===== src/rtl/match_controller.sv =====
// match_controller
//   Sequences a Pong match around the game-logic datapath: match FSM, scores,
//   serve timing and the slowed game tick.
// Ports
//   clk          system clock
//   rst          asynchronous, active-high reset
//   start        start/pause button (level, rising edge detected here)
//   miss_left    1-clk pulse, ball passed the left pad (point to right player)
//   miss_right   1-clk pulse, ball passed the right pad (point to left player)
//   tick         1-clk game-step enable, only while in PLAY
//   serve        1-clk pulse on the first PLAY clk after SERVE
//   serve_dir    launch direction: 0 toward left, 1 toward right
//   score_left   left player score
//   score_right  right player score
//   state        IDLE=0 SERVE=1 PLAY=2 PAUSE=3 OVER=4
//   winner       0 none, 1 left, 2 right
module match_controller #(
  parameter int TICK_DIV    = 18,
  parameter int SERVE_DELAY = 120,
  parameter int WIN_SCORE   = 9
) (
  input  logic       clk,
  input  logic       rst,
  input  logic       start,
  input  logic       miss_left,
  input  logic       miss_right,
  output logic       tick,
  output logic       serve,
  output logic       serve_dir,
  output logic [3:0] score_left,
  output logic [3:0] score_right,
  output logic [2:0] state,
  output logic [1:0] winner
);

  // The delay counter only ever reaches SERVE_DELAY-1.
  localparam int            DW         = (SERVE_DELAY > 1) ? $clog2(SERVE_DELAY) : 1;
  localparam logic [DW-1:0] DELAY_LAST = DW'(SERVE_DELAY - 1);
  localparam logic [3:0]    WIN        = 4'(WIN_SCORE);
  localparam logic [3:0]    WIN_M1     = 4'(WIN_SCORE - 1);

  typedef enum logic [2:0] {
    IDLE  = 3'd0,
    SERVE = 3'd1,
    PLAY  = 3'd2,
    PAUSE = 3'd3,
    OVER  = 3'd4
  } state_t;

  state_t              state_reg, state_next;
  logic [TICK_DIV-1:0] presc_reg;
  logic [DW-1:0]       delay_reg, delay_next;
  logic [3:0]          score_left_reg, score_left_next;
  logic [3:0]          score_right_reg, score_right_next;
  logic [1:0]          winner_reg, winner_next;
  logic                serve_dir_reg, serve_dir_next;
  logic                serve_reg, serve_next;
  logic                tick_reg;
  logic                start_q;
  logic                start_edge;
  logic                tick_raw;

  assign start_edge = start & ~start_q;
  assign tick_raw   = &presc_reg;

  always_ff @(posedge clk or posedge rst) begin
    if (rst) begin
      state_reg       <= IDLE;
      presc_reg       <= '0;
      delay_reg       <= '0;
      score_left_reg  <= 4'd0;
      score_right_reg <= 4'd0;
      winner_reg      <= 2'd0;
      serve_dir_reg   <= 1'b1;
      serve_reg       <= 1'b0;
      tick_reg        <= 1'b0;
      // A button held through reset must not count as a press.
      start_q         <= 1'b1;
    end else begin
      state_reg       <= state_next;
      presc_reg       <= presc_reg + 1'b1;
      delay_reg       <= delay_next;
      score_left_reg  <= score_left_next;
      score_right_reg <= score_right_next;
      winner_reg      <= winner_next;
      serve_dir_reg   <= serve_dir_next;
      serve_reg       <= serve_next;
      // Gated by the current (registered) state, so tick lags tick_raw by 1 clk.
      tick_reg        <= tick_raw && (state_reg == PLAY);
      start_q         <= start;
    end
  end

  always_comb begin
    state_next       = state_reg;
    delay_next       = delay_reg;
    score_left_next  = score_left_reg;
    score_right_next = score_right_reg;
    winner_next      = winner_reg;
    serve_dir_next   = serve_dir_reg;
    serve_next       = 1'b0;

    case (state_reg)
      IDLE: begin
        score_left_next  = 4'd0;
        score_right_next = 4'd0;
        winner_next      = 2'd0;
        if (start_edge) begin
          state_next     = SERVE;
          serve_dir_next = 1'b1;
          delay_next     = '0;
        end
      end

      SERVE: begin
        if (tick_raw) begin
          if (delay_reg == DELAY_LAST) begin
            state_next = PLAY;
            serve_next = 1'b1;
          end else begin
            delay_next = delay_reg + 1'b1;
          end
        end
      end

      PLAY: begin
        // miss_left outranks miss_right, and any miss outranks start.
        if (miss_left) begin
          serve_dir_next = 1'b0;
          if (score_right_reg >= WIN_M1) begin
            score_right_next = WIN;
            winner_next      = 2'd2;
            state_next       = OVER;
          end else begin
            score_right_next = score_right_reg + 4'd1;
            state_next       = SERVE;
            delay_next       = '0;
          end
        end else if (miss_right) begin
          serve_dir_next = 1'b1;
          if (score_left_reg >= WIN_M1) begin
            score_left_next = WIN;
            winner_next     = 2'd1;
            state_next      = OVER;
          end else begin
            score_left_next = score_left_reg + 4'd1;
            state_next      = SERVE;
            delay_next      = '0;
          end
        end else if (start_edge) begin
          state_next = PAUSE;
        end
      end

      PAUSE: begin
        if (start_edge) begin
          state_next = PLAY;
        end
      end

      OVER: begin
        if (start_edge) begin
          state_next       = IDLE;
          score_left_next  = 4'd0;
          score_right_next = 4'd0;
          winner_next      = 2'd0;
        end
      end

      default: state_next = IDLE;
    endcase
  end

  assign tick        = tick_reg;
  assign serve       = serve_reg;
  assign serve_dir   = serve_dir_reg;
  assign score_left  = score_left_reg;
  assign score_right = score_right_reg;
  assign state       = state_reg;
  assign winner      = winner_reg;

endmodule

===== config.mk =====
export PLATFORM = ihp-sg13g2
export DESIGN_NAME = match_controller
export DESIGN_NICKNAME = d
export VERILOG_FILES = /design/src/rtl/match_controller.sv
export SDC_FILE = /design/constraint.sdc
export NUM_CORES = 1
export LEC_CHECK = 0
export BUFFER_PORTS_ARGS = -buffer_cell sg13g2_buf_2
export CAP_MARGIN = 40
export CORE_ASPECT_RATIO = 0.8
export CORE_UTILIZATION = 63
export CTS_CLUSTER_DIAMETER = 200
export CTS_CLUSTER_SIZE = 5
export DETAILED_ROUTE_END_ITERATION = 7
export PLACE_DENSITY = 0.87
export SETUP_SLACK_MARGIN = 0.15
export SYNTH_ARGS = -nofsm -noshare
export SYNTH_HDL_FRONTEND = slang
export SYNTH_SLANG_ARGS = --single-unit

===== constraint.sdc =====
create_clock -name clk -period 2.92 [get_ports clk]
set_input_delay 0.584 -clock clk [delete_from_list [all_inputs] [get_ports clk]]
set_output_delay 0.584 -clock clk [all_outputs]
set_load 0.01 [all_outputs]

==> flow_summary_export.csv, run 1 <==
group,metric,value,unit
placement,post-place-cells,240,
timing,maxSlewHeadroom,81.2,%
critical_path,slowest_delay,0.42,ns
placement,io_buffers,20,
layout,nNetsFinal,256,
drt,drt_iter0_drc,85,
floorplan,die-area,12700,sq um
global_routing,track_usage,7.04,%
clocking,ctsResizeCount,0,
status,status,"complete, no violations",
clocking,clockBufferDepth,2,
clocking,holdBufCountCts,0,
drt,drt-total-wl,5830,um
critical_path,critPathLaunchType,"flop",
synth,synth_ff_type,"dfrbpq_1",
power_and_ir_drop,p_seq_share,65.1,%
drt,wl_per_cell,22.9,um
worst_hold_path,hold_path.class,"flop to flop",
placement,hpwl,4490,um
layout,final_cell_mix,"42 x dfrbpq_1, 24 x inv_1, 21 x a21oi_1, 21 x nand2_1, 20 x buf_2",
critical_path,worstPathRequired,3.00,ns
timing,finalCriticalPeriod,1.54,ns
clocking,root_buffer,"buf_4",
placement,gp_congestion,0.445,
power_and_ir_drop,p_leak,0.111,uW
critical_path,cp_max_fo,7,
critical_path,crit_arrival,1.62,ns
floorplan,initial_core_util,68.6,%
synth,ys_ff_latch,42,
drt,route.detailed.drc,0,
floorplan,fp.dieH,104,um
power_and_ir_drop,p_per_area,329,nW/um^2
floorplan,fp.coreArea,5520,sq um
power_and_ir_drop,ir_drop,0.00297,V
layout,area_growth,8.96,%
clocking,clk_latency,0.23,ns
power_and_ir_drop,switching_share,22.2,%
synth,synth_area_per_cell,17.4,sq um
global_routing,grt_max_degree,9,
synth,syn-cell-area,3780,sq um
timing,drv_fanout,0,
drt,vias,1612,
timing,fin_skew,0.00930,ns
global_routing,grt_pass1_vias,1682,
critical_path,critical_path_class,"flop to flop",
synth,synth_cell_types,29,
clocking,clkTransAtPathRegs,0.04,ns
critical_path,critPathCaptureType,"flop",
floorplan,well_tap_count,0,
floorplan,pin_count,21,
timing,max_freq,649,MHz
clocking,cts_num_sinks,42,
job,maxCapViolations,0,
layout,largest_reg_flops,18,
drt,vias_per_cell,6.32,
timing,slew_violations,0,
timing,hold_viol,0,
critical_path,critPathLaunch,"presc_reg[0]$_DFF_PP0_",
critical_path,rr_startpoint,"presc_reg[0]$_DFF_PP0_",
global_routing,grt_first_pass_wirelength,10000,um
timing,tightest_slew,0.470,ns
timing,rsz0062_at_grt,"false",
power_and_ir_drop,power,1360,uW
synth,ys_seq_area_share,54.4,%
drt,drtAntennaViolNets,0,
timing,hold_slack,0.285,ns
layout,multi_input_area,1550,sq um
layout,fin_util,74.7,%
critical_path,cp_cell_sequence,"and4_1 > nand2_1 > or4_1 > a221oi_1 > a21oi_1",
clocking,cts_setup_buffers,0,
clocking,htreeDepth,3,
timing,finalSetupViolations,0,
global_routing,grt_overflow,0,
synth,ys_warn_count,1,
power_and_ir_drop,combPwrFrac,16.9,%
layout,final_common_cell,"dfrbpq_1",
layout,layout.cells.non_filler,255,
timing,tns,0,ns
global_routing,antenna_found_initial,0,
layout,regArea,2060,sq um
layout,drive_above_1_share,11.8,%
power_and_ir_drop,power.switching,300,uW
clocking,cts-buffers-inserted,9,
synth,syn_inst,217,
floorplan,die_x,122,um
power_and_ir_drop,pwr-share-clk,18.0,%
timing,finalCritPeriodShare,52.7,%
critical_path,critPathTopFamily,"simple AND/OR/NAND/NOR gates",
layout,diodes,0,
drt,dr.pass1.iters,4,
floorplan,fp-row-count,17,
worst_hold_path,holdCritStartpoint,"presc_reg[12]$_DFF_PP0_",
power_and_ir_drop,internal_power,1060,uW
clocking,cts_tree,"done",
critical_path,critPathBufInv,0,
critical_path,cp_slowest_cell,"a221oi_1",
layout,fillers,238,
synth,synth.net_count,222,
[metrics by stage]
stage               instance area [sq um]  setup slack [ns]
floorplan                            3780              1.40
global placement                     3960              1.34
detailed placement                   3960              1.31
CTS                                  4120              1.36
global route                         4120              1.20
finish                               4120              1.38
[metal layers]
metal	vias up	global-route usage, %	wire length (um)
Metal2	716	16.8	3040
Metal4	0	0	151
Metal3	37	11.8	2640
Metal5	-	0	0
Metal1	859	-	-
[path summary, 6_finish.rpt]
check / endpoint / slack, ns / cells after the start
min: presc_reg[12]$_DFF_PP0_ / 0.28 / 1
max in group asynchronous: state[0]$_DFFE_PP0P_ / 1.71 / 4
min reg2reg: presc_reg[12]$_DFF_PP0_ / 0.28 / 1
max reg2reg: delay_reg[4]$_DFFE_PP0P_ / 1.38 / 5
min in group asynchronous: delay_reg[5]$_DFFE_PP0P_ / 0.73 / 2
max: delay_reg[4]$_DFFE_PP0P_ / 1.38 / 5
[area by class of cell]
cell class / instances / share of cell area, %
clock inverter: 6 / 0.792
sequential: 42 / 49.9
multi-input combinational: 150 / 37.6
timing repair buffer: 30 / 6.16
clock buffer: 9 / 3.17
inverter: 18 / 2.38
[cells in the mapped netlist, types with 2 or more instances]
cell type	number	area [sq um]
a21o_1	6	76.2
a21oi_1	21	191
a221oi_1	2	29.0
a22oi_1	6	65.1
and2_1	7	63.5
and3_1	5	63.5
and4_1	6	87.1
buf_1	3	21.8
buf_2	2	18.1
dfrbpq_1	42	2060
inv_1	18	98.0
mux2_1	2	36.3
nand2_1	21	152
nand2b_1	4	36.3
nand3_1	6	54.4
nand3b_1	2	25.4
nand4_1	7	76.2
nor2_1	12	87.1
nor2b_1	2	18.1
nor3_1	3	27.2
nor4_1	2	21.8
o21ai_1	16	145
xnor2_1	12	174
xor2_1	5	72.6
[power groups by stage]
stage               registers (uW)  clock network (uW)  logic (uW)
CTS                            882                 247         228
finish                         883                 244         228
detailed placement             892                   0         226
floorplan                      888                   0         171
global placement               890                   0         218
global route                   888                 273         259
[cells by family (layout without fill, tap and decap cells)]
logic type,after synthesis,count (layout),synth area share [%]
AND/OR/NAND/NOR,80,80,20.1
XOR/XNOR,17,17,6.52
buffers and inverters,25,63,4.65
multiplexers,2,2,0.959
AO/OA/AOI/OAI,51,51,13.4
flip-flops,42,42,54.4
Power figures use the tool's default switching activity.
==> run 2: changes to the inputs <==
- ABC_AREA: not set -> 1
- CORE_UTILIZATION: 63 -> 52
- PLACE_DENSITY: 0.87 -> 0.77
- clock period: 2.92 -> 1.3 ns (I/O delays scaled with it)
==> flow_summary_export.csv, run 2 <==
group,metric,value,unit
timing,hold_slack,0.139,ns
synth,synth_area_per_cell,16.4,sq um
clocking,cts_tree,"done",
power_and_ir_drop,p_leak,0.151,uW
drt,vias_per_cell,5.23,
layout,largest_reg_flops,18,
synth,ys_seq_area_share,56.6,%
worst_hold_path,hold_path_depth,2,
timing,tightest_slew,0.430,ns
synth,synth_area_leaders,"dfrbpq_1 57%, nand2_1 8.0%, inv_1 5.2%, o21ai_1 4.7%, nand3_1 3.5%",
floorplan,fp.coreArea,6690,sq um
worst_hold_path,hold_path.class,"input port to flop",
critical_path,reg2reg_depth,20,
clocking,clk_latency,0.23,ns
critical_path,critPathLaunchType,"flop",
critical_path,r2r_end,"presc_reg[3]$_DFF_PP0_",
worst_hold_path,holdCritStartpoint,"start",
power_and_ir_drop,p_per_area,730,nW/um^2
placement,post-place-cells,281,
synth,syn-cell-area,3630,sq um
critical_path,critPathCaptureType,"flop",
timing,fin_skew,0.00663,ns
synth,syn_inst,222,
floorplan,die_x,128,um
drt,drt-total-wl,6100,um
synth,ys_warn_count,1,
timing,finalCriticalPeriod,1.74,ns
global_routing,antenna_found_initial,0,
global_routing,track_usage,6.21,%
floorplan,die-area,14100,sq um
placement,pre_cts_slack,-0.283,ns
timing,fin_ws,-0.438,ns
critical_path,crit_arrival,1.84,ns
timing,maxSlewHeadroom,82.9,%
critical_path,critical_path_class,"flop to flop",
timing,tns,-4.57,ns
drt,route.detailed.drc,0,
drt,drtAntennaViolNets,0,
layout,nNetsFinal,330,
job,maxCapViolations,0,
critical_path,crit_top_cell,"buf_1",
layout,layout.cells.non_filler,329,
timing,finalCritPeriodShare,134,%
placement,gp_congestion,0.459,
global_routing,grt_first_pass_wirelength,9920,um
layout,drive_above_1_share,21.6,%
power_and_ir_drop,power,3350,uW
placement,io_buffers,20,
drt,wl_per_cell,18.5,um
critical_path,cp_max_fo,2,
timing,slew_violations,0,
clocking,cts_num_sinks,42,
clocking,htreeDepth,3,
timing,finalSetupViolations,17,
clocking,clkTransAtPathRegs,0.05,ns
floorplan,well_tap_count,0,
critical_path,cp_cell_sequence,"nand2_2 > buf_1 > buf_1 > buf_1 > buf_1 > buf_1 > buf_1 > buf_1 > buf_1 > buf_1 > buf_1 > buf_1 > buf_1 > buf_1 > buf_1 > buf_1 > buf_1 > buf_2 > o21ai_1 > nor2b_1",
status,failed_checks,"negative setup slack",
global_routing,grt_pass1_vias,1705,
status,status,"complete, but fails checks",
global_routing,grt_max_degree,9,
global_routing,grt_overflow,0,
placement,hpwl,4170,um
drt,vias,1721,
critical_path,reg2reg_slack,-0.44,ns
floorplan,fp-row-count,19,
floorplan,initial_core_util,54.3,%
synth,synth_common_cells,"42 x dfrbpq_1, 40 x nand2_1, 35 x inv_1",
synth,synth_cell_types,20,
floorplan,pin_count,21,
timing,hold_viol,0,
synth,synth_ff_type,"dfrbpq_1",
worst_hold_path,holdPathEnd,"start_q$_DFF_PP1_",
layout,final_cell_mix,"63 x buf_1, 39 x dfrbpq_1, 37 x inv_1",
timing,max_freq,575,MHz
layout,diodes,0,
clocking,cts-buffers-inserted,9,
timing,rsz0062_at_grt,"true",
layout,area_growth,26.3,%
synth,yosys.area.top_type,"dfrbpq_1",
timing,drv_fanout,0,
critical_path,critPathTopFamily,"buffers and inverters",
layout,final_common_cell,"buf_1",
critical_path,slowest_delay,0.20,ns
synth,synth_top_area_share,56.6,%
critical_path,critPathBufInv,17,
floorplan,fp.dieH,110,um
critical_path,cp_slowest_cell,"dfrbpq_2",
drt,dr.pass1.iters,4,
drt,drt_iter0_drc,77,
clocking,root_buffer,"buf_4",
critical_path,rr_startpoint,"presc_reg[1]$_DFF_PP0_",
synth,synth.net_count,227,
synth,ys_ff_latch,42,
clocking,clockBufferDepth,2,
power_and_ir_drop,ir_drop,0.00505,V
critical_path,worstPathRequired,1.41,ns
clocking,holdBufCountCts,0,
synth,yosysMostFrequentCell,"dfrbpq_1",
## run 2: how the worst max path moves through the flow
stage | depth (start not counted) | startpoint | end
final | 20 | presc_reg[1]$_DFF_PP0_ | presc_reg[3]$_DFF_PP0_
after global routing | 20 | presc_reg[1]$_DFF_PP0_ | presc_reg[3]$_DFF_PP0_
after CTS | 13 | presc_reg[1]$_DFF_PP0_ | delay_reg[6]$_DFFE_PP0P_
after detailed placement | 13 | presc_reg[2]$_DFF_PP0_ | delay_reg[3]$_DFFE_PP0P_
after global placement | 10 | presc_reg[1]$_DFF_PP0_ | delay_reg[5]$_DFFE_PP0P_
after floorplan | 10 | presc_reg[1]$_DFF_PP0_ | delay_reg[1]$_DFFE_PP0P_
## run 2: metrics by stage
step | util, % | instance area, sq um
floorplan | - | 3640
global placement | 61.4 | 4110
detailed placement | 61.4 | 4110
CTS | 65.5 | 4380
global route | 68.6 | 4590
finish | 68.6 | 4590
## run 2: layout make-up
cell class | count | area [sq um]
sequential | 42 | 2060
timing repair buffer | 93 | 729
multi-input combinational | 144 | 1430
fill | 341 | 2100
clock buffer | 9 | 131
clock inverter | 6 | 32.7
inverter | 35 | 198
## run 2: worst register-to-register path: cells and delay by family (launching register included)
family | cells | stage delay (ns)
AOI/OAI and AO/OA | 1 | 0.09
DFF | 1 | 0.20
buffers and inverters | 17 | 1.15
and+or+nand+nor | 2 | 0.17
## run 2: what timing repair did
item / CTS / global route
setup endpoints to repair: 16 / 27
pin swaps: 2 / 5
setup buffers: 11 / 22
resized for setup: 8 / 16
## run 2: cells by family after synthesis
group | count (synthesis) | synth area share [%]
flip-flops | 42 | 56.6
multiplexers | 1 | 0.500
XOR/XNOR | 14 | 5.59
AO/OA/AOI/OAI | 34 | 8.59
AND/OR/NAND/NOR | 95 | 23.2
buffers and inverters | 36 | 5.44
## run 2: metal layers
layer	part of all wire, %	wire length [um]	up-vias	track usage [%]
Metal5	0	0	-	0
Metal4	1.2	76	0	0
Metal3	44	2710	15	10.5
Metal2	54	3310	740	14.7
Metal1	-	-	966	-
## run 2: where the power goes
group	switching [uW]	internal (uW)
clock	295	268
combinational	522	298
sequential	57.6	1910
==> run 3: changes to the inputs <==
- BUFFER_PORTS_ARGS: -buffer_cell sg13g2_buf_2 -> not set
- CORE_UTILIZATION: 52 -> 45
- DONT_BUFFER_PORTS: not set -> 1
- PLACE_DENSITY: 0.77 -> not set
==> flow_summary_export.csv, run 3 (synthesized netlist as in run 2, its figures left out) <==
group,metric,value,unit
drt,drt_iter0_drc,82,
clocking,clkTransAtPathRegs,0.05,ns
drt,vias,1693,
status,status,"complete, but fails checks",
drt,route.detailed.drc,0,
drt,drt-total-wl,6280,um
global_routing,grt_first_pass_wirelength,9660,um
timing,finalCritPeriodShare,128,%
critical_path,reg2reg_depth,17,
layout,largest_reg_flops,18,
clocking,cts_num_sinks,42,
power_and_ir_drop,pwr-share-clk,17.0,%
worst_hold_path,hold_path.class,"input port to flop",
global_routing,grt_overflow,0,
placement,hpwl,4210,um
global_routing,track_usage,5.66,%
timing,max_freq,602,MHz
timing,tns,-5.12,ns
critical_path,cp_max_fo,3,
worst_hold_path,hold_path_depth,1,
critical_path,critPathCaptureType,"flop",
floorplan,die_x,135,um
layout,final_common_cell,"buf_1",
floorplan,well_tap_count,0,
placement,gp_congestion,0.467,
critical_path,crit_arrival,1.77,ns
global_routing,grt_max_degree,9,
layout,area_growth,22.4,%
drt,wl_metal3,2850,um
layout,multi_input_area,1470,sq um
power_and_ir_drop,p_per_area,750,nW/um^2
layout,fillers,423,
drt,highest_layer,"Metal4",
layout,nNetsFinal,309,
clocking,clockBufferDepth,2,
critical_path,reg2reg_slack,-0.36,ns
timing,drv_fanout,0,
global_routing,antenna_found_initial,0,
clocking,cts-buffers-inserted,9,
placement,io_buffers,0,
critical_path,critPathLaunchType,"flop",
drt,metal4_wirelength,139,um
layout,diodes,0,
drt,dr.pass1.iters,4,
layout,drive_above_1_share,19.8,%
timing,maxSlewHeadroom,90.2,%
clocking,holdBufCountCts,0,
critical_path,critical_path_class,"flop to flop",
timing,tightest_slew,0.246,ns
timing,rsz0062_at_grt,"true",
floorplan,fp-row-count,20,
power_and_ir_drop,power.switching,882,uW
placement,pre_cts_slack,-0.297,ns
drt,vias_per_cell,5.50,
global_routing,grt_pass1_vias,1610,
floorplan,pin_count,21,
clocking,cts_tree,"done",
power_and_ir_drop,switching_share,26.4,%
power_and_ir_drop,p_seq_share,59.9,%
power_and_ir_drop,internal_power,2450,uW
timing,fin_ws,-0.361,ns
floorplan,initial_core_util,48.1,%
drt,drtAntennaViolNets,0,
clocking,clk_latency,0.23,ns
layout,final_cell_mix,"57 x buf_1, 40 x inv_1, 40 x dfrbpq_1",
drt,metal2Wirelength,3290,um
power_and_ir_drop,p_leak,0.211,uW
power_and_ir_drop,combPwrFrac,23.2,%
floorplan,die-area,15600,sq um
job,maxCapViolations,0,
critical_path,worstPathRequired,1.41,ns
clocking,root_buffer,"buf_4",
layout,regArea,2060,sq um
timing,fin_skew,0.00458,ns
timing,slew_violations,0,
clocking,htreeDepth,3,
timing,finalCriticalPeriod,1.66,ns
timing,finalSetupViolations,18,
timing,hold_viol,0,
drt,wl_per_cell,20.4,um
power_and_ir_drop,ir_drop,0.00994,V
status,failed_checks,"negative setup slack",
floorplan,fp.coreArea,7550,sq um
floorplan,fp.dieH,115,um
## run 3: changes by cell type in the layout (fill, tap and decap cells not counted), moves of 3 or more
cell	previous run	this run
buf_1	63	57
nand2_2	13	22
buf_2	30	14
inv_1	37	40
inv_2	4	1
nand2_1	31	22
## run 3: through the flow
stage	std cells	hold WS (ns)	utilization, %	power (uW)	cell area (sq um)
floorplan	222	0.244	-	2450	3640
CTS	303	0.0625	57.4	3280	4330
global placement	264	0.275	52.6	2690	3970
finish	308	0.0746	58.9	3340	4450
detailed placement	264	0.275	52.6	2700	3970
global route	308	0.0429	58.9	3510	4450
## run 3: layout make-up
cell class              count  share of cell area (%)
clock inverters             6                   0.734
multi-input cells         144                    33.0
repair buffers             72                    12.7
clock buffers               9                    2.94
flip-flops and latches     42                    46.3
inverters                  35                    4.32
## run 3: power by group through the flow
stage | logic, uW | registers (uW) | clock network, uW
global placement | 676 | 2020 | 0
floorplan | 438 | 2010 | 0
global route | 854 | 2010 | 644
finish | 772 | 2000 | 567
CTS | 691 | 2000 | 587
detailed placement | 675 | 2020 | 0
## run 3: critical path, cell delays in order, from the launching register on
cell,delay (ns)
dfrbpq_1,0.18
inv_1,0.05
nor3_2,0.10
nand4_1,0.09
buf_2,0.10
nor3_2,0.10
nand3_1,0.13
nor3_2,0.11
buf_1,0.10
buf_1,0.06
buf_1,0.07
buf_2,0.08
buf_1,0.06
buf_1,0.07
buf_1,0.07
buf_1,0.07
nor2_1,0.04
nor2_1,0.06
## run 3: path summary, 6_finish.rpt
| path | from | end |
|---|---|---|
| max in group asynchronous | rst | state[2]$_DFFE_PP0P_ |
| min in group asynchronous | rst | presc_reg[10]$_DFF_PP0_ |
| worst max register to register | presc_reg[2]$_DFF_PP0_ | presc_reg[13]$_DFF_PP0_ |
| worst min-delay path | start | start_q$_DFF_PP1_ |
| worst min register to register | presc_reg[7]$_DFF_PP0_ | presc_reg[7]$_DFF_PP0_ |
| worst max-delay path | presc_reg[2]$_DFF_PP0_ | presc_reg[13]$_DFF_PP0_ |
## run 3: routing by layer
layer   vias to the layer above  GRT usage [%]
Metal4                        0              0
Metal3                       38           9.95
Metal5                        -              0
Metal1                      931              -
Metal2                      724           12.9
## run 3: what timing repair did
action | 4_1_cts | 5_1_grt
pin swaps | 3 | 6
setup buffers | 24 | 5
endpoints found under the setup margin | 17 | 28
gates resized for setup | 8 | 23
